The PDK used here is ASAP7 with modified .lib files: the timing, capacitance and power values were changed, while the .lef, .gds and wire RC files are unchanged. All results below are for the modified .lib, and differ from what the original PDK gives.

===== src/rtl/fetch_controller.sv =====
// Fetch-stage controller: PC / IR2 / PC2 mux selects, stall and branch bubbles.
// Optional FETCH_PERF_CNT_EN adds saturating stall/flush event counters.
module fetch_controller #(
    parameter int unsigned FLUSH_CYCLES = 1
) (
    input  logic       clk,
    input  logic       rst,
    input  logic       start_valid,
    input  logic       stall,
    input  logic       branch_taken,
    input  logic       redirect,
    output logic [1:0] selectmux0,
    output logic [1:0] selectmux1,
    output logic       selectmux2,
    output logic       fetch_active,
`ifdef FETCH_PERF_CNT_EN
    output logic [15:0] stall_count,
    output logic [15:0] flush_count,
`endif
    output logic [1:0] state_o
);

    typedef enum logic [1:0] {
        S_IDLE  = 2'd0,
        S_RUN   = 2'd1,
        S_STALL = 2'd2,
        S_FLUSH = 2'd3
    } state_t;

    localparam logic [1:0] PC_Z4   = 2'd0;
    localparam logic [1:0] PC_INC  = 2'd1;
    localparam logic [1:0] PC_HOLD = 2'd2;
    localparam logic [1:0] PC_BR   = 2'd3;

    localparam logic [1:0] IR_INSN = 2'd0;
    localparam logic [1:0] IR_NOP  = 2'd1;
    localparam logic [1:0] IR_HOLD = 2'd2;

    localparam logic PC2_INC  = 1'b0;
    localparam logic PC2_HOLD = 1'b1;

    localparam logic [3:0] FLUSH_LD = 4'(FLUSH_CYCLES);

    state_t     state_q, state_d;
    logic [3:0] cnt_q, cnt_d;
    logic [1:0] sel0, sel1;
    logic       sel2;
    logic       stall_act;
    logic       flush_act;

    // Next state, bubble counter and mux selects by action priority
    always_comb begin
        state_d   = state_q;
        cnt_d     = cnt_q;
        sel0      = PC_Z4;
        sel1      = IR_NOP;
        sel2      = PC2_HOLD;
        stall_act = 1'b0;
        flush_act = 1'b0;
        case (state_q)
            S_IDLE: begin
                if (start_valid) begin
                    state_d = S_RUN;
                end
            end
            default: begin
                if (redirect || branch_taken) begin
                    // redirect wins over branch; both start a bubble window
                    flush_act = 1'b1;
                    sel0      = redirect ? PC_Z4 : PC_BR;
                    sel1      = IR_NOP;
                    sel2      = PC2_HOLD;
                    cnt_d     = FLUSH_LD;
                    state_d   = (FLUSH_LD == 4'd0) ? S_RUN : S_FLUSH;
                end else if (stall) begin
                    stall_act = 1'b1;
                    if (state_q == S_FLUSH) begin
                        // bubble count frozen while the pipe is held
                        sel0 = PC_HOLD;
                        sel1 = IR_NOP;
                        sel2 = PC2_HOLD;
                    end else begin
                        sel0    = PC_HOLD;
                        sel1    = IR_HOLD;
                        sel2    = PC2_HOLD;
                        state_d = S_STALL;
                    end
                end else if (state_q == S_FLUSH) begin
                    sel0 = PC_HOLD;
                    sel1 = IR_NOP;
                    sel2 = PC2_HOLD;
                    if (cnt_q <= 4'd1) begin
                        cnt_d   = 4'd0;
                        state_d = S_RUN;
                    end else begin
                        cnt_d = cnt_q - 4'd1;
                    end
                end else begin
                    sel0    = PC_INC;
                    sel1    = IR_INSN;
                    sel2    = PC2_INC;
                    state_d = S_RUN;
                end
            end
        endcase
        if (rst) begin
            sel0      = PC_Z4;
            sel1      = IR_NOP;
            sel2      = PC2_HOLD;
            stall_act = 1'b0;
            flush_act = 1'b0;
        end
    end

    // State and bubble counter registers
    always_ff @(posedge clk) begin
        if (rst) begin
            state_q <= S_IDLE;
            cnt_q   <= 4'd0;
        end else begin
            state_q <= state_d;
            cnt_q   <= cnt_d;
        end
    end

    // Output drive; reset forces the idle view immediately
    always_comb begin
        selectmux0   = sel0;
        selectmux1   = sel1;
        selectmux2   = sel2;
        fetch_active = !rst && (state_q != S_IDLE);
        state_o      = rst ? 2'd0 : state_q;
    end

`ifdef FETCH_PERF_CNT_EN
    logic [15:0] stall_count_q, stall_count_d;
    logic [15:0] flush_count_q, flush_count_d;

    // Saturating event counter next values
    always_comb begin
        stall_count_d = stall_count_q;
        flush_count_d = flush_count_q;
        if (stall_act && stall_count_q != 16'hFFFF) begin
            stall_count_d = stall_count_q + 16'd1;
        end
        if (flush_act && flush_count_q != 16'hFFFF) begin
            flush_count_d = flush_count_q + 16'd1;
        end
    end

    // Event counter registers
    always_ff @(posedge clk) begin
        if (rst) begin
            stall_count_q <= 16'd0;
            flush_count_q <= 16'd0;
        end else begin
            stall_count_q <= stall_count_d;
            flush_count_q <= flush_count_d;
        end
    end

    assign stall_count = stall_count_q;
    assign flush_count = flush_count_q;
`endif

endmodule


===== config.mk =====
export PLATFORM = asap7
export DESIGN_NAME = fetch_controller
export DESIGN_NICKNAME = d
export VERILOG_FILES = /design/src/rtl/fetch_controller.sv
export SDC_FILE = /design/constraint.sdc
export NUM_CORES = 1
export LEC_CHECK = 0
export BUFFER_PORTS_ARGS = -buffer_cell BUFx2_ASAP7_75t_R
export CAP_MARGIN = 5
export CORE_AREA = 1 1 5.1 5.3
export CORNER = TC
export DETAILED_ROUTE_END_ITERATION = 8
export DIE_AREA = 0 0 6.1 6.3
export GPL_TIMING_DRIVEN = 0
export PLACE_DENSITY = 0.65
export REMOVE_ABC_BUFFERS = 1
export SKIP_CTS_REPAIR_TIMING = 1
export SLEW_MARGIN = 5
export SYNTH_ARGS = -nofsm -noshare
export SYNTH_HDL_FRONTEND = slang
export SYNTH_SLANG_ARGS = --single-unit
export TC_NLDM_LIB_FILES = /design/modified/asap7sc7p5t_AO_RVT_TT_nldm_211120.lib /design/modified/asap7sc7p5t_INVBUF_RVT_TT_nldm_220122.lib /design/modified/asap7sc7p5t_OA_RVT_TT_nldm_211120.lib /design/modified/asap7sc7p5t_SIMPLE_RVT_TT_nldm_211120.lib /design/modified/asap7sc7p5t_SEQ_RVT_TT_nldm_220123.lib

===== constraint.sdc =====
# times in ps, capacitances in fF
create_clock -name clk -period 370 [get_ports clk]
set_input_delay 18.5 -clock clk [delete_from_list [all_inputs] [get_ports clk]]
set_output_delay 18.5 -clock clk [all_outputs]
set_load 2 [all_outputs]

===== asap7_excerpts/config.mk =====
# From asap7/config.mk (excerpt)
# The design's config.mk overrides what is set with ?=.
export DONT_USE_CELLS          = *x1p*_ASAP7* *xp*_ASAP7*
export DONT_USE_CELLS          += SDF* ICG*
export PLACE_DENSITY ?= 0.60
export MIN_ROUTING_LAYER       ?= M2
export MIN_CLK_ROUTING_LAYER   ?= M4
export MAX_ROUTING_LAYER       ?= M7

===== asap7_excerpts/tech.lef =====
# From asap7/lef/asap7_tech_1x_201209.lef (excerpt)
LAYER M2
  TYPE ROUTING ;
  DIRECTION HORIZONTAL ;
  WIDTH 0.018 ;
  PITCH 0.045 0.036 ;
END M2
LAYER M3
  TYPE ROUTING ;
  DIRECTION VERTICAL ;
  PITCH 0.036 ;
  WIDTH 0.018 ;
END M3
LAYER M4
  TYPE ROUTING ;
  DIRECTION HORIZONTAL ;
  PITCH 0.048 ;
  WIDTH 0.024 ;
END M4
LAYER M5
  TYPE ROUTING ;
  DIRECTION VERTICAL ;
  PITCH 0.048 ;
  WIDTH 0.024 ;
END M5
LAYER M6
  TYPE ROUTING ;
  DIRECTION HORIZONTAL ;
  PITCH 0.064 ;
  WIDTH 0.032 ;
END M6
LAYER M7
  TYPE ROUTING ;
  DIRECTION VERTICAL ;
  PITCH 0.064 ;
  WIDTH 0.032 ;
  TYPE ROUTING ;
  DIRECTION VERTICAL ;
END M7
# From asap7/lef/asap7sc7p5t_28_R_1x_220121a.lef (excerpt)
SITE asap7sc7p5t
  CLASS CORE ;
  SIZE 0.054 BY 0.270 ;
END asap7sc7p5t

===== asap7_excerpts/setRC.tcl =====
# From asap7/setRC.tcl (excerpt)
# Resistance in kohm and capacitance in fF, per um of wire. Final timing uses extracted values instead.
set_layer_rc -layer M2 -resistance 4.62311E-02 -capacitance 1.84542E-01
set_layer_rc -layer M3 -resistance 3.63251E-02 -capacitance 1.53955E-01
set_layer_rc -layer M4 -resistance 2.03083E-02 -capacitance 1.89434E-01
set_layer_rc -layer M5 -resistance 1.93005E-02 -capacitance 1.71593E-01
set_layer_rc -layer M6 -resistance 1.18619E-02 -capacitance 1.76146E-01
set_layer_rc -layer M7 -resistance 1.25311E-02 -capacitance 1.47030E-01
set_wire_rc -signal -resistance 3.23151E-02 -capacitance 1.73323E-01
set_wire_rc -clock -resistance 5.13971E-02 -capacitance 1.44549E-01

===== asap7_excerpts/modified/cells.lib =====
/* Modified .lib (not the original ASAP7 values) */
/* An excerpt, not the whole library; the values are the modified ones that the flow read. It holds,
   for a selection of cell families, the type with the most instances after synthesis of run 1. It
   also covers part of the worst setup path after synthesis of run 1. Some of that path's arcs have
   their delay table, with only the index points near the path's slews and loads. Further tables are
   examples, with their first few index points only. Units and nominal conditions, the same in each
   file, are given once. Everything else is left out. */
/* /design/modified/asap7sc7p5t_AO_RVT_TT_nldm_211120.lib (modified) */
library (asap7sc7p5t_AO_RVT_TT_nldm_211120) {
  delay_model : table_lookup;
  capacitive_load_unit (1,ff);
  leakage_power_unit : "1pW";
  time_unit : "1ps";
  voltage_unit : "1V";
  nom_voltage : 0.7;
  lu_table_template (delay_template_7x7_x1) {
    variable_1 : input_net_transition;
    variable_2 : total_output_net_capacitance;
  }
  cell (AO21x2_ASAP7_75t_R) {
    area : 0.10206;
    pin (Y) {
      direction : output;
      function : "(A1 * A2) + (B)";
      max_capacitance : 92.16;
      timing () {
        related_pin : "A2";
        timing_sense : positive_unate;
        timing_type : combinational;
        cell_fall (delay_template_7x7_x1) {
          index_1 ("20, 40");
          index_2 ("1.44, 2.88, 5.76");
          values ( \
            "28.8427, 32.4056, 38.295", \
            "34.9696, 38.5199, 44.3888" \
          );
        }
      }
    }
    pin (A1) {
      direction : input;
      capacitance : 0.65648;
    }
    pin (A2) {
      direction : input;
      capacitance : 0.674724;
    }
    pin (B) {
      direction : input;
      capacitance : 0.675486;
    }
  }
  cell (AOI21x1_ASAP7_75t_R) {
    area : 0.11664;
    leakage_power () {
      value : 135.846;
    }
    pin (Y) {
      direction : output;
      function : "(!A1 * !B) + (!A2 * !B)";
      max_capacitance : 23.04;
    }
    pin (A1) {
      direction : input;
      capacitance : 1.31277;
    }
    pin (A2) {
      direction : input;
      capacitance : 1.13668;
    }
    pin (B) {
      direction : input;
      capacitance : 1.33856;
    }
  }
}
/* /design/modified/asap7sc7p5t_INVBUF_RVT_TT_nldm_220122.lib (modified) */
library (asap7sc7p5t_INVBUF_RVT_TT_nldm_211120) {
  lu_table_template (delay_template_7x7_x1) {
    variable_1 : input_net_transition;
    variable_2 : total_output_net_capacitance;
  }
  power_lut_template (power_template_7x7_x1) {
    variable_1 : input_transition_time;
    variable_2 : total_output_net_capacitance;
  }
  cell (BUFx2_ASAP7_75t_R) {
    area : 0.0729;
    leakage_power () {
      value : 79.1271;
    }
    pin (Y) {
      direction : output;
      function : "A";
      max_capacitance : 92.16;
      timing () {
        related_pin : "A";
        timing_sense : positive_unate;
        timing_type : combinational;
        cell_rise (delay_template_7x7_x1) {
          index_1 ("5, 10, 20");
          index_2 ("1.44, 2.88");
          values ( \
            "19.1958, 22.9541", \
            "21.2108, 24.8901", \
            "24.8726, 28.5768" \
          );
        }
      }
    }
    pin (A) {
      direction : input;
      capacitance : 0.68922;
    }
  }
  cell (INVx1_ASAP7_75t_R) {
    area : 0.04374;
    leakage_power () {
      value : 31.2069;
    }
    pin (Y) {
      direction : output;
      function : "!A";
      max_capacitance : 46.08;
      timing () {
        related_pin : "A";
        timing_sense : negative_unate;
        timing_type : combinational;
        cell_rise (delay_template_7x7_x1) {
          index_1 ("5, 10, 20");
          index_2 ("0.72, 1.44");
          values ( \
            "7.59787, 10.8254", \
            "9.5693, 12.7775", \
            "12.7525, 16.7955" \
          );
        }
      }
      internal_power () {
        related_pin : "A";
        rise_power (power_template_7x7_x1) {
          index_1 ("5, 10");
          index_2 ("0.72, 1.44, 2.88");
          values ( \
            "0.104555, 0.107291, 0.109139", \
            "0.0999638, 0.102545, 0.103335" \
          );
        }
      }
    }
    pin (A) {
      direction : input;
      capacitance : 0.675722;
    }
  }
}
/* /design/modified/asap7sc7p5t_OA_RVT_TT_nldm_211120.lib (modified) */
library (asap7sc7p5t_OA_RVT_TT_nldm_211120) {
  lu_table_template (delay_template_7x7_x1) {
    variable_1 : input_net_transition;
    variable_2 : total_output_net_capacitance;
  }
  cell (OA21x2_ASAP7_75t_R) {
    area : 0.10206;
    leakage_power () {
      value : 154.705;
    }
    pin (Y) {
      direction : output;
      function : "(A1 * B) + (A2 * B)";
      max_capacitance : 92.16;
      timing () {
        related_pin : "A1";
        timing_sense : positive_unate;
        timing_type : combinational;
        cell_rise (delay_template_7x7_x1) {
          index_1 ("5, 10");
          index_2 ("1.44, 2.88, 5.76");
          values ( \
            "36.3904, 42.753, 53.7963", \
            "39.0143, 45.3725, 56.4022" \
          );
        }
      }
    }
    pin (A1) {
      direction : input;
      capacitance : 0.582418;
    }
    pin (A2) {
      direction : input;
      capacitance : 0.614136;
    }
    pin (B) {
      direction : input;
      capacitance : 0.601287;
    }
  }
}
/* /design/modified/asap7sc7p5t_SIMPLE_RVT_TT_nldm_211120.lib (modified) */
library (asap7sc7p5t_SIMPLE_RVT_TT_nldm_211120) {
  lu_table_template (delay_template_7x7_x1) {
    variable_1 : input_net_transition;
    variable_2 : total_output_net_capacitance;
  }
  power_lut_template (power_template_7x7_x1) {
    variable_1 : input_transition_time;
    variable_2 : total_output_net_capacitance;
  }
  cell (AND2x2_ASAP7_75t_R) {
    area : 0.08748;
    leakage_power () {
      value : 83.8802;
    }
    pin (Y) {
      direction : output;
      function : "(A * B)";
      max_capacitance : 92.16;
      timing () {
        related_pin : "A";
        timing_sense : positive_unate;
        timing_type : combinational;
        cell_rise (delay_template_7x7_x1) {
          index_1 ("5, 10");
          index_2 ("1.44, 2.88, 5.76");
          values ( \
            "26.8816, 31.8385, 40.4508", \
            "28.5572, 33.4992, 42.1446" \
          );
        }
      }
    }
    pin (A) {
      direction : input;
      capacitance : 0.488159;
    }
    pin (B) {
      direction : input;
      capacitance : 0.531585;
    }
  }
  cell (MAJx2_ASAP7_75t_R) {
    area : 0.13122;
    leakage_power () {
      value : 175.01;
    }
    pin (Y) {
      direction : output;
      function : "(A * B) + (A * C) + (B * C)";
      max_capacitance : 92.16;
      timing () {
        related_pin : "A";
        timing_sense : positive_unate;
        timing_type : combinational;
        cell_rise (delay_template_7x7_x1) {
          index_1 ("5, 10, 20");
          index_2 ("1.44, 2.88, 5.76");
          values ( \
            "40.7782, 48.0141, 60.3002", \
            "43.554, 50.7755, 63.0611", \
            "49.6408, 56.8342, 69.1182" \
          );
        }
      }
    }
    pin (A) {
      direction : input;
      capacitance : 0.561761;
    }
    pin (B) {
      direction : input;
      capacitance : 1.06005;
    }
    pin (C) {
      direction : input;
      capacitance : 0.901469;
    }
  }
  cell (NAND3x1_ASAP7_75t_R) {
    area : 0.16038;
    leakage_power () {
      value : 102.948;
    }
    pin (Y) {
      direction : output;
      function : "(!A) + (!B) + (!C)";
      max_capacitance : 46.08;
      timing () {
        related_pin : "C";
        timing_sense : negative_unate;
        timing_type : combinational;
        cell_rise (delay_template_7x7_x1) {
          index_1 ("10, 20, 40");
          index_2 ("0.72, 1.44");
          values ( \
            "31.3318, 37.3995", \
            "38.575, 44.3728", \
            "52.1821, 59.0121" \
          );
        }
      }
    }
    pin (A) {
      direction : input;
      capacitance : 1.62991;
    }
    pin (B) {
      direction : input;
      capacitance : 1.58802;
    }
    pin (C) {
      direction : input;
      capacitance : 1.52208;
    }
  }
  cell (NOR2x1_ASAP7_75t_R) {
    area : 0.08748;
    leakage_power () {
      value : 71.3946;
    }
    pin (Y) {
      direction : output;
      function : "(!A * !B)";
      max_capacitance : 46.08;
      timing () {
        related_pin : "A";
        timing_sense : negative_unate;
        timing_type : combinational;
        cell_rise (delay_template_7x7_x1) {
          index_1 ("5, 10");
          index_2 ("0.72, 1.44, 2.88");
          values ( \
            "13.9592, 18.179, 26.4922", \
            "16.2207, 20.4739, 28.8302" \
          );
        }
      }
      internal_power () {
        related_pin : "B";
        rise_power (power_template_7x7_x1) {
          index_1 ("5, 10");
          index_2 ("0.72, 1.44, 2.88");
          values ( \
            "0.262293, 0.267434, 0.271127", \
            "0.253977, 0.261887, 0.264081" \
          );
        }
      }
    }
    pin (A) {
      direction : input;
      capacitance : 0.931265;
    }
    pin (B) {
      direction : input;
      capacitance : 0.945977;
    }
  }
  cell (OR2x2_ASAP7_75t_R) {
    area : 0.08748;
    pin (Y) {
      direction : output;
      function : "(A) + (B)";
      max_capacitance : 92.16;
      timing () {
        related_pin : "A";
        timing_sense : positive_unate;
        timing_type : combinational;
        cell_fall (delay_template_7x7_x1) {
          index_1 ("20, 40, 80, 160");
          index_2 ("1.44, 2.88, 5.76");
          values ( \
            "41.9949, 47.2703, 56.0274", \
            "49.152, 54.472, 63.3253", \
            "59.6405, 65.2749, 74.3888", \
            "73.9947, 80.0557, 89.7136" \
          );
        }
      }
    }
    pin (A) {
      direction : input;
      capacitance : 0.60806;
    }
    pin (B) {
      direction : input;
      capacitance : 0.624917;
    }
  }
  cell (OR4x1_ASAP7_75t_R) {
    area : 0.10206;
    leakage_power () {
      value : 72.8381;
    }
    pin (Y) {
      direction : output;
      function : "(A) + (B) + (C) + (D)";
      max_capacitance : 46.08;
    }
    pin (A) {
      direction : input;
      capacitance : 0.71541;
    }
    pin (B) {
      direction : input;
      capacitance : 0.662226;
    }
    pin (C) {
      direction : input;
      capacitance : 0.657332;
    }
    pin (D) {
      direction : input;
      capacitance : 0.680678;
    }
  }
  cell (XNOR2x2_ASAP7_75t_R) {
    area : 0.16038;
    leakage_power () {
      value : 127.73;
    }
    pin (Y) {
      direction : output;
      function : "(A * B) + (!A * !B)";
      max_capacitance : 92.16;
      timing () {
        related_pin : "A";
        timing_sense : positive_unate;
        timing_type : combinational;
        when : "B";
        cell_rise (delay_template_7x7_x1) {
          index_1 ("5, 10, 20");
          index_2 ("1.44, 2.88, 5.76");
          values ( \
            "39.1022, 45.7012, 57.0339", \
            "41.1639, 47.7621, 59.097", \
            "45.1782, 51.7545, 63.0473" \
          );
        }
      }
    }
    pin (A) {
      direction : input;
      capacitance : 0.836483;
    }
    pin (B) {
      direction : input;
      capacitance : 0.808699;
    }
  }
}
/* /design/modified/asap7sc7p5t_SEQ_RVT_TT_nldm_220123.lib (modified) */
library (asap7sc7p5t_SEQ_RVT_TT_nldm_220123) {
  lu_table_template (delay_template_7x7) {
    variable_1 : input_net_transition;
    variable_2 : total_output_net_capacitance;
  }
  power_lut_template (passive_power_template_7x1) {
    variable_1 : input_transition_time;
  }
  cell (DFFHQNx1_ASAP7_75t_R) {
    area : 0.2916;
    leakage_power () {
      value : 234.332;
    }
    pin (QN) {
      direction : output;
      function : "IQN";
      max_capacitance : 46.08;
      timing () {
        related_pin : "CLK";
        timing_sense : non_unate;
        timing_type : rising_edge;
        cell_fall (delay_template_7x7) {
          index_1 ("5, 10, 20");
          index_2 ("2.88, 5.76, 11.52");
          values ( \
            "68.3761, 82.7906, 106.723", \
            "70.3924, 84.8074, 108.734", \
            "74.187, 88.6056, 112.541" \
          );
        }
      }
    }
    pin (CLK) {
      direction : input;
      capacitance : 0.427262;
      internal_power () {
        when : "(!D * !QN)";
        fall_power (passive_power_template_7x1) {
          index_1 ("5, 10");
          values ( \
            "0.499238, 0.496252" \
          );
        }
      }
    }
    pin (D) {
      direction : input;
      capacitance : 0.50294;
    }
    ff (IQN,IQNN) {
      clocked_on : "CLK";
      next_state : "!D";
    }
  }
}

Results with the modified .lib:
The excerpt's cells in the synthesized netlist of run 1
{"lib_cell": "INVx1", "count": 10, "area_um2": 0.437}
{"lib_cell": "DFFHQNx1", "count": 6, "area_um2": 1.750}
{"lib_cell": "NOR2x1", "count": 6, "area_um2": 0.525}
{"lib_cell": "OR4x1", "count": 4, "area_um2": 0.408}
{"lib_cell": "OA21x2", "count": 3, "area_um2": 0.306}
{"lib_cell": "OR2x2", "count": 3, "area_um2": 0.262}
{"lib_cell": "BUFx2", "count": 3, "area_um2": 0.219}
{"lib_cell": "AOI21x1", "count": 2, "area_um2": 0.233}
{"lib_cell": "AND2x2", "count": 2, "area_um2": 0.175}
{"lib_cell": "NAND3x1", "count": 1, "area_um2": 0.160}
{"lib_cell": "XNOR2x2", "count": 1, "area_um2": 0.160}
{"lib_cell": "MAJx2", "count": 1, "area_um2": 0.131}
{"lib_cell": "AO21x2", "count": 1, "area_um2": 0.102}
{"lib_cell": "types not in the excerpt (12)", "count": 16, "area_um2": 1.822}
{"lib_cell": "total", "count": 59, "area_um2": 6.692}

Worst setup path after synthesis of run 1, arc by arc
No wires, ideal clock.
{"block": "synth_launch", "path_type": "reg2reg", "launch_clock_arrival_ps": 0.0}
{"lib_cell": "DFFHQNx1", "arc": "CLK->QN", "edges": "rise->fall", "input_slew_ps": 0.0, "load_cap_fF": 5.85, "cell_delay_ps": 81.1, "t_out_ps": 81.1}
{"lib_cell": "OR2x2", "arc": "A->Y", "edges": "fall->fall", "input_slew_ps": 62.2, "load_cap_fF": 1.81, "cell_delay_ps": 56.4, "t_out_ps": 137.5}
{"lib_cell": "AO21x2", "arc": "A2->Y", "edges": "fall->fall", "input_slew_ps": 21.1, "load_cap_fF": 2.19, "cell_delay_ps": 31.0, "t_out_ps": 168.6}
{"lib_cell": "OR5x1", "arc": "C->Y", "edges": "fall->fall", "input_slew_ps": 14.7, "load_cap_fF": 1.45, "cell_delay_ps": 76.5, "t_out_ps": 245.1}
{"lib_cell": "NAND3x1", "arc": "C->Y", "edges": "fall->rise", "input_slew_ps": 33.6, "load_cap_fF": 0.50, "cell_delay_ps": 45.8, "t_out_ps": 290.9}
{"block": "synth_capture", "t_arrival_ps": 290.9, "t_required_ps": 351.2, "slack_ps": 60.3}

Results with the modified .lib:
==> impl_metrics.json, run 1 <==
{
  "hpwl_um": 96,
  "rsz0062_at_grt": "false",
  "p_int_w": 0.0000368,
  "swShare_pct": 31.7,
  "cts_sinks": 6,
  "final_common_cell": "BUFx2",
  "slew_headroom_pct": 74.0,
  "drt_first_pass_iters": 2,
  "area_growth_pct": 27.5,
  "clock_path_buffers": 2,
  "route.m4.wl_um": 8,
  "yosysUniqueCellTypes": 25,
  "worstPathCellList": "XNOR2x2 -> OR2x2 -> INVx1 -> AO32x1 -> BUFx2",
  "period_share_pct": 94.2,
  "yosys_register_bits": 6,
  "yosysSeqAreaShare_pct": 26.1,
  "synth_top_area_cell": "DFFHQNx1",
  "fin_nets": 80,
  "gr-total-overflow": 0,
  "synth-adder-area-share_pct": 1.96,
  "holdPathStages": 2,
  "powerDensity_nw_per_um2": 6330,
  "place_congestion": 0.462,
  "synthCells": 59,
  "min_path_type": "in2reg",
  "crit_required_ps": 352,
  "diodes": 0,
  "drtIter0Drc": 16,
  "r2r_start": "state_q[0]",
  "run_status": "complete, no violations",
  "numPortBuffers": 13,
  "clk_latency_ps": 42,
  "initial_utilization_pct": 40.8,
  "yosys.area.top_type_share_pct": 26.1,
  "layout-drive-gt1-share_pct": 44.4,
  "skew_ps": 1.82,
  "synth_simple_gate_area_share_pct": 35.1,
  "fp.dieArea_um2": 38.4,
  "p_switching_w": 0.0000171,
  "r2r_end": "cnt_q[2]",
  "cp_max_fo": 8,
  "p_clk_share_pct": 31.2,
  "netlist_top_cells_area": "DFFHQNx1, NOR2x1, INVx1, OR4x1, OR3x1",
  "grt_max_degree": 12,
  "r2r_setup_slack_ps": 41,
  "grt_pass1_wl_um": 200,
  "die_w_um": 6.10,
  "cts_tree": "done",
  "cpPeakStageDelay_ps": 93,
  "synth_compound_area_share_pct": 24.6,
  "synth_warnings": 1,
  "finalHoldViolations": 0,
  "leakagePower_nw": 5.47,
  "synth_comb_area_leader": "simple AND/OR/NAND/NOR gates",
  "wl_per_cell_um": 1.21,
  "antenna_left": 0,
  "arrival_ps": 330,
  "vias": 582,
  "cts_root_buf": "BUFx2",
  "worstMarginPinSlew_ps": 83.2,
  "cts_buffers": 3,
  "clk_pin_slew_ps": 13,
  "seqPwrFrac_pct": 37.1,
  "finalMaxSlewViolations": 0,
  "power_frac_comb_pct": 31.8,
  "cap_viol_max_count": 0,
  "synth_area_um2": 6.69,
  "design_area_um2": 8.53,
  "io_pins": 14,
  "worstHoldStart": "rst",
  "track_usage_pct": 4.22,
  "fill_cells": 95,
  "critical-path-slowest-cell": "DFFHQNx1",
  "core-area_um2": 16.4,
  "synth_xor_area_share_pct": 2.40,
  "layout_common_cells": "BUFx2, INVx1, NOR2x1",
  "place_area_um2": 8.30,
  "totalWireLength_um": 123,
  "rr_worst_depth": 4,
  "critPathKind": "reg2out",
  "critPathLaunchType": "register",
  "fmax_mhz": 2870,
  "grt_pass1_vias": 527,
  "setup_viol": 0,
  "syn_avg_cell_area_um2": 0.113,
  "via_per_inst": 5.71,
  "min_period_ps": 349,
  "critPathCaptureType": "primary output",
  "ir_drop_mv": 1.64,
  "rows": 15,
  "wirelength_m2_um": 43,
  "setup_tns_ps": 0,
  "wl_m3_um": 59,
  "hold_path_end": "state_q[1]",
  "htree_num_levels": 1,
  "die_height_um": 6.30,
  "route.detailed.drc": 0
}
[registers in the layout, summed over array words and instances, names as in the netlist]
signal,flops
cnt_q,4
state_q,2
[through the flow]
step                cells  total power [W]  worst slack, ps  utilization (%)  hold WS [ps]
global placement       99        0.0000374             49.9             50.6          54.2
global route          102        0.0000558             12.4             52.0          7.57
finish                102        0.0000540             21.5             52.0          9.25
detailed placement     99        0.0000375             50.7             50.6          54.7
CTS                   102        0.0000541             8.55             51.9          8.56
floorplan              56        0.0000324             60.0                -          11.7
[cell usage after synthesis, drive strengths merged]
master / instances
OA21: 3
OA211: 2
AOI211: 1
AND3: 1
OAI21: 1
DFFHQN: 6
BUF: 3
NAND3: 1
AND2: 2
OR4: 4
OR5: 1
AO22: 1
NOR2: 6
MAJ: 1
AO21: 2
AOI21: 2
XNOR2: 1
OA33: 1
OR2: 3
OR3: 5
AO32: 1
INV: 10
NOR3: 1
[logic make-up (layout without fill, tap and decap cells)]
family,after synthesis,count (layout)
xor gates and xnor gates,1,1
adders and majority gates,1,1
DFF,6,6
buffers and inverters,13,26
and+or+nand+nor,24,24
AOI/OAI and AO/OA,14,14
[metal layers]
metal	GRT usage [%]	share of wire [%]	vias to the layer above
M1	-	-	233
M7	0	0	-
M2	8.64	35	298
M4	2.64	6.5	15
M6	0	0	0
M5	2.94	8.9	0
M3	6.92	48	36
[cell type report]
type,instances,area (um^2),area share (%)
clock buffers,3,0.219,2.56
inverters,10,0.437,5.13
multi-input cells,40,4.29,50.3
flip-flops and latches,6,1.76,20.7
well taps,30,0.875,10.3
repair buffers,13,0.948,11.1
[worst max-delay path, delay by kind of cell (launching register included)]
family | cells | cell delay [ps]
AOI/OAI and AO/OA | 1 | 27
xor gates and xnor gates | 1 | 84
buffers and inverters | 2 | 38
DFF | 1 | 93
and+or+nand+nor | 1 | 47
[worst max-delay path by stage]
stage                           from            end  slack [ps]  depth (start not counted)
after CTS                 state_q[1]  selectmux0[0]           9                          5
final                     state_q[0]  selectmux0[0]          21                          5
after detailed placement  state_q[0]       cnt_q[2]          51                          4
after global routing      state_q[0]  selectmux0[0]          12                          5
after global placement    state_q[0]       cnt_q[2]          50                          4
after floorplan           state_q[0]       cnt_q[2]          60                          4
[power groups by stage]
stage / clock, W / sequential (W) / combinational [W]
floorplan: 0 / 0.0000201 / 0.0000123
global placement: 0 / 0.0000204 / 0.0000171
detailed placement: 0 / 0.0000203 / 0.0000171
CTS: 0.0000171 / 0.0000199 / 0.0000172
global route: 0.0000179 / 0.0000201 / 0.0000178
finish: 0.0000168 / 0.0000200 / 0.0000172
Power figures use the tool's default switching activity.
==> inputs of run 2 (changes only) <==
- CELL_PAD_IN_SITES_DETAIL_PLACEMENT: default -> 1
- CELL_PAD_IN_SITES_GLOBAL_PLACEMENT: default -> 1
- CORE_AREA: 1 1 5.1 5.3 -> default
- CORE_MARGIN: default -> 1
- CORE_UTILIZATION: default -> 34
- DIE_AREA: 0 0 6.1 6.3 -> default
- PLACE_DENSITY: 0.65 -> default
- PLACE_DENSITY_LB_ADDON: default -> 0.1
- clock period: 370 -> 280 ps (I/O delays scaled with it)
Results with the modified .lib:
==> impl_metrics.json, run 2 (synthesis gave the netlist of run 1 again) <==
{
  "run_status": "complete, but fails checks",
  "failed_checks": "negative setup slack",
  "cts_buffers": 3,
  "drtIter0Drc": 6,
  "place_area_um2": 8.35,
  "rr_worst_depth": 5,
  "grt_pass1_wl_um": 237,
  "layout_common_cells": "BUFx2, BUFx3, INVx1",
  "route.detailed.drc": 0,
  "worstMarginPinSlew_ps": 61.4,
  "worstPathCellList": "XNOR2x2 -> OR2x2 -> INVx1 -> AO32x1 -> BUFx3",
  "cts_sinks": 6,
  "setup_viol": 5,
  "clk_pin_slew_ps": 15,
  "cap_viol_max_count": 0,
  "period_share_pct": 111,
  "hold_path_end": "state_q[1]",
  "holdPathStages": 2,
  "fin_util_pct": 49.8,
  "powerDensity_nw_per_um2": 8390,
  "arrival_ps": 297,
  "wl_per_cell_um": 1.38,
  "grt_pass1_vias": 560,
  "cp_max_fo": 3,
  "top_regs": "cnt_q: 4 flops, state_q: 2 flops",
  "cpPeakStageDelay_ps": 73,
  "setup_tns_ps": -89.8,
  "gr-total-overflow": 0,
  "initial_utilization_pct": 35.4,
  "die_w_um": 6.44,
  "numPortBuffers": 13,
  "finalMaxSlewViolations": 0,
  "holdWs_ps": 3.12,
  "clk_latency_ps": 42,
  "leakagePower_nw": 6.30,
  "vias": 602,
  "crit_required_ps": 266,
  "hpwl_um": 112,
  "min_period_ps": 311,
  "r2r_start": "state_q[0]",
  "diodes": 0,
  "layout_setup_ws_ps": -31.5,
  "fill_cells": 158,
  "area_growth_pct": 40.7,
  "cts_root_buf": "BUFx2",
  "grt_max_degree": 12,
  "drt_first_pass_iters": 3,
  "largest_reg_flops": 4,
  "rsz0062_at_grt": "true",
  "finalHoldViolations": 0,
  "critPathKind": "reg2out",
  "core-area_um2": 18.9,
  "fmax_mhz": 3210,
  "skew_ps": 2.25,
  "htree_num_levels": 1,
  "io_pins": 14,
  "slew_headroom_pct": 80.8,
  "layout-drive-gt1-share_pct": 51.9,
  "regMostFlops": "cnt_q",
  "critPathCaptureType": "primary output",
  "clock_path_buffers": 2,
  "design_area_um2": 9.42,
  "cts_tree": "done",
  "track_usage_pct": 4.58,
  "fin_nets": 87,
  "r2r_end": "cnt_q[2]",
  "critical-path-slowest-cell": "DFFHQNx2",
  "fp.dieArea_um2": 41.4,
  "place_congestion": 0.471,
  "power_w": 0.0000790,
  "rows": 16,
  "min_path_type": "in2reg",
  "totalWireLength_um": 153,
  "critPathLaunchType": "register",
  "worstHoldStart": "rst",
  "r2r_setup_slack_ps": -25,
  "final_common_cell": "BUFx2",
  "via_per_inst": 5.42,
  "ir_drop_mv": 2.57,
  "die_height_um": 6.44,
  "antenna_left": 0
}
-- run 2: cell types whose count changed in the layout (fill, tap and decap cells not counted), sizes merged --
cell and change:
BUF +7
-- run 2: metrics by stage --
stage | std cells | setup WS [ps]
after floorplan | 56 | -30.0
after global placement | 101 | -39.8
after detailed placement | 101 | -40.0
after CTS | 104 | -76.6
after global routing | 111 | -40.7
final | 111 | -31.5
-- run 2: report_power, final --
part | leakage (nW) | switching, W | internal, W | total [W]
clock | 0.119 | 0.00000938 | 0.0000135 | 0.0000229
combinational | 4.71 | 0.0000144 | 0.0000166 | 0.0000310
sequential | 1.47 | 0.00000126 | 0.0000238 | 0.0000251
total | 6.30 | 0.0000250 | 0.0000539 | 0.0000790
-- run 2: worst max path at each step --
stage	slack [ps]	end	startpoint	depth (start not counted)
floorplan	-30	cnt_q[2]	state_q[0]	4
CTS	-77	selectmux0[0]	state_q[1]	5
finish	-31	selectmux0[0]	state_q[0]	5
detailed placement	-40	cnt_q[2]	state_q[0]	4
global route	-41	selectmux0[0]	state_q[0]	5
global placement	-40	cnt_q[2]	state_q[0]	4
-- run 2: worst max-delay path: cells and delay by family, from the launching register on --
family          cells  cell delay, ps
flops               1              73
xor+xnor            1              72
simple gates        1              46
buf+inv             2              36
compound gates      1              28
-- run 2: layout make-up --
| class | instances | area, um^2 | area share, % |
|---|---|---|---|
| Clock buffer | 3 | 0.219 | 2.32 |
| Tap cell | 32 | 0.933 | 9.91 |
| Timing Repair Buffer | 20 | 1.68 | 17.8 |
| Inverter | 10 | 0.467 | 4.95 |
| Sequential cell | 6 | 1.78 | 18.9 |
| Multi-Input combinational cell | 40 | 4.34 | 46.1 |
-- run 2: routing by layer --
metal | vias up | global-route usage, % | routed length, um
M7 | - | 0 | 0
M4 | 13 | 1.92 | 8
M6 | 0 | 0 | 0
M3 | 20 | 7.89 | 74
M5 | 0 | 3.21 | 8
M1 | 247 | - | -
M2 | 322 | 9.77 | 62
==> inputs of run 3 (changes only) <==
- CORE_UTILIZATION: 34 -> 36
- CTS_BUF_LIST: default -> BUFx2_ASAP7_75t_R
Results with the modified .lib:
==> impl_metrics.json, run 3 (synthesis gave the netlist of run 1 again) <==
{
  "rows": 15,
  "worstHoldStart": "rst",
  "cp_max_fo": 5,
  "layout-drive-gt1-share_pct": 50.6,
  "worstMarginPinSlew_ps": 62.0,
  "clock_path_buffers": 2,
  "skew_ps": 2.30,
  "crit_required_ps": 266,
  "initial_utilization_pct": 38.7,
  "setup_viol": 7,
  "layout_common_cells": "BUFx2, INVx1, BUFx3",
  "wl_m3_um": 72,
  "final_common_cell": "BUFx2",
  "period_share_pct": 114,
  "vias": 598,
  "grt_pass1_vias": 551,
  "setup_tns_ps": -124,
  "drt_first_pass_iters": 2,
  "holdPathStages": 2,
  "regMostFlops": "cnt_q",
  "fp.dieArea_um2": 39.8,
  "diodes": 0,
  "rr_worst_depth": 5,
  "min_period_ps": 319,
  "powerDensity_nw_per_um2": 8370,
  "cpLargestDelayFamily": "flip-flops",
  "critPathKind": "reg2out",
  "failed_checks": "negative setup slack",
  "cts_root_buf": "BUFx2",
  "cp.depth": 5,
  "cap_viol_max_count": 0,
  "p_int_w": 0.0000525,
  "power_frac_comb_pct": 37.1,
  "critPathCaptureType": "primary output",
  "critical-path-slowest-cell": "DFFHQNx2",
  "area_growth_pct": 36.8,
  "core-area_um2": 17.3,
  "numPortBuffers": 13,
  "hpwl_um": 111,
  "drtIter0Drc": 13,
  "wirelength_m2_um": 56,
  "die_height_um": 6.31,
  "cts_sinks": 6,
  "ir_drop_mv": 2.05,
  "fill_cells": 145,
  "totalWireLength_um": 146,
  "cts_tree": "done",
  "grt_max_degree": 12,
  "fin_nets": 85,
  "finalMaxSlewViolations": 0,
  "cpPeakStageDelay_ps": 79,
  "clk_pin_slew_ps": 13,
  "cts_buffers": 3,
  "critPathLaunchType": "register",
  "clk_latency_ps": 42,
  "route.detailed.drc": 0,
  "top_regs": "cnt_q: 4 flops, state_q: 2 flops",
  "layout_setup_ws_ps": -39.5,
  "arrival_ps": 305,
  "finalHoldViolations": 0,
  "dp_slack_ps": -40.0,
  "seqPwrFrac_pct": 33.4,
  "run_status": "complete, but fails checks",
  "leakagePower_nw": 6.13,
  "die_w_um": 6.31,
  "place_congestion": 0.506,
  "largest_reg_flops": 4,
  "wl_per_cell_um": 1.36,
  "grt_pass1_wl_um": 238,
  "antenna_left": 0,
  "min_path_type": "in2reg",
  "swShare_pct": 31.6,
  "slew_headroom_pct": 80.6,
  "worst-path-buf-inv": 2,
  "htree_num_levels": 1,
  "critPathLaunch": "state_q[1]",
  "rsz0062_at_grt": "true",
  "worstPathCellList": "XNOR2x2 -> OR2x2 -> INVx1 -> AO32x1 -> BUFx3",
  "r2r_start": "state_q[0]",
  "track_usage_pct": 4.66,
  "p_switching_w": 0.0000242,
  "fmax_mhz": 3130,
  "route.m4.wl_um": 9,
  "gr-total-overflow": 0,
  "p_clk_share_pct": 29.4,
  "via_per_inst": 5.59,
  "io_pins": 14
}
run 3: cell count changes in the layout (fill, tap and decap cells not counted):
cell   change
INVx2      +1
BUFx3      -3
INVx3      -1
BUFx2      +1
run 3: stage by stage:
stage          std cells  hold WS, ps  utilization [%]  cell area (um^2)  total power [W]
3_3_place_gp          99         52.5             48.0              8.30        0.0000497
2_1_floorplan         56         7.16                -              6.47        0.0000428
6_report             107         8.03             53.0              9.16        0.0000767
5_1_grt              107         8.93             53.0              9.16        0.0000795
3_5_place_dp          99         51.8             48.0              8.30        0.0000499
4_1_cts              102         6.91             49.3              8.51        0.0000723
run 3: layer usage:
layer / part of all wire [%] / GRT usage [%] / vias up
M7: 0 / 0 / -
M4: 6.2 / 2.89 / 11
M2: 38 / 10.0 / 318
M3: 49 / 7.97 / 26
M1: - / - / 243
M6: 0 / 0 / 0
M5: 4.8 / 2.21 / 0
run 3: layout make-up:
type                    count  area [um^2]  area share, %
flip-flops and latches      6         1.78           19.4
inverters                  10        0.452           4.94
repair buffers             18         1.49           16.2
clock buffers               3        0.219           2.39
well taps                  30        0.875           9.55
multi-input cells          40         4.34           47.5
run 3: worst register-to-register path, stage delays in order (launching register included):
cell and delay (ps):
DFFHQNx2 77, OR2x2 45, BUFx3 23, AOI21x1 16, OR4x1 72, NAND3x1 41
run 3: final timing paths:
path	slack (ps)	endpoint
setup / recovery	-39	selectmux0[0]
hold / removal	8	state_q[1]
setup reg to reg	-14	cnt_q[2]
hold reg to reg	68	cnt_q[3]
run 3: power by group through the flow:
stage / clock network (W) / registers [W] / logic [W]
after floorplan: 0 / 0.0000266 / 0.0000163
after global placement: 0 / 0.0000269 / 0.0000228
after detailed placement: 0 / 0.0000269 / 0.0000229
after CTS: 0.0000229 / 0.0000263 / 0.0000231
after global routing: 0.0000238 / 0.0000257 / 0.0000299
final: 0.0000226 / 0.0000256 / 0.0000285
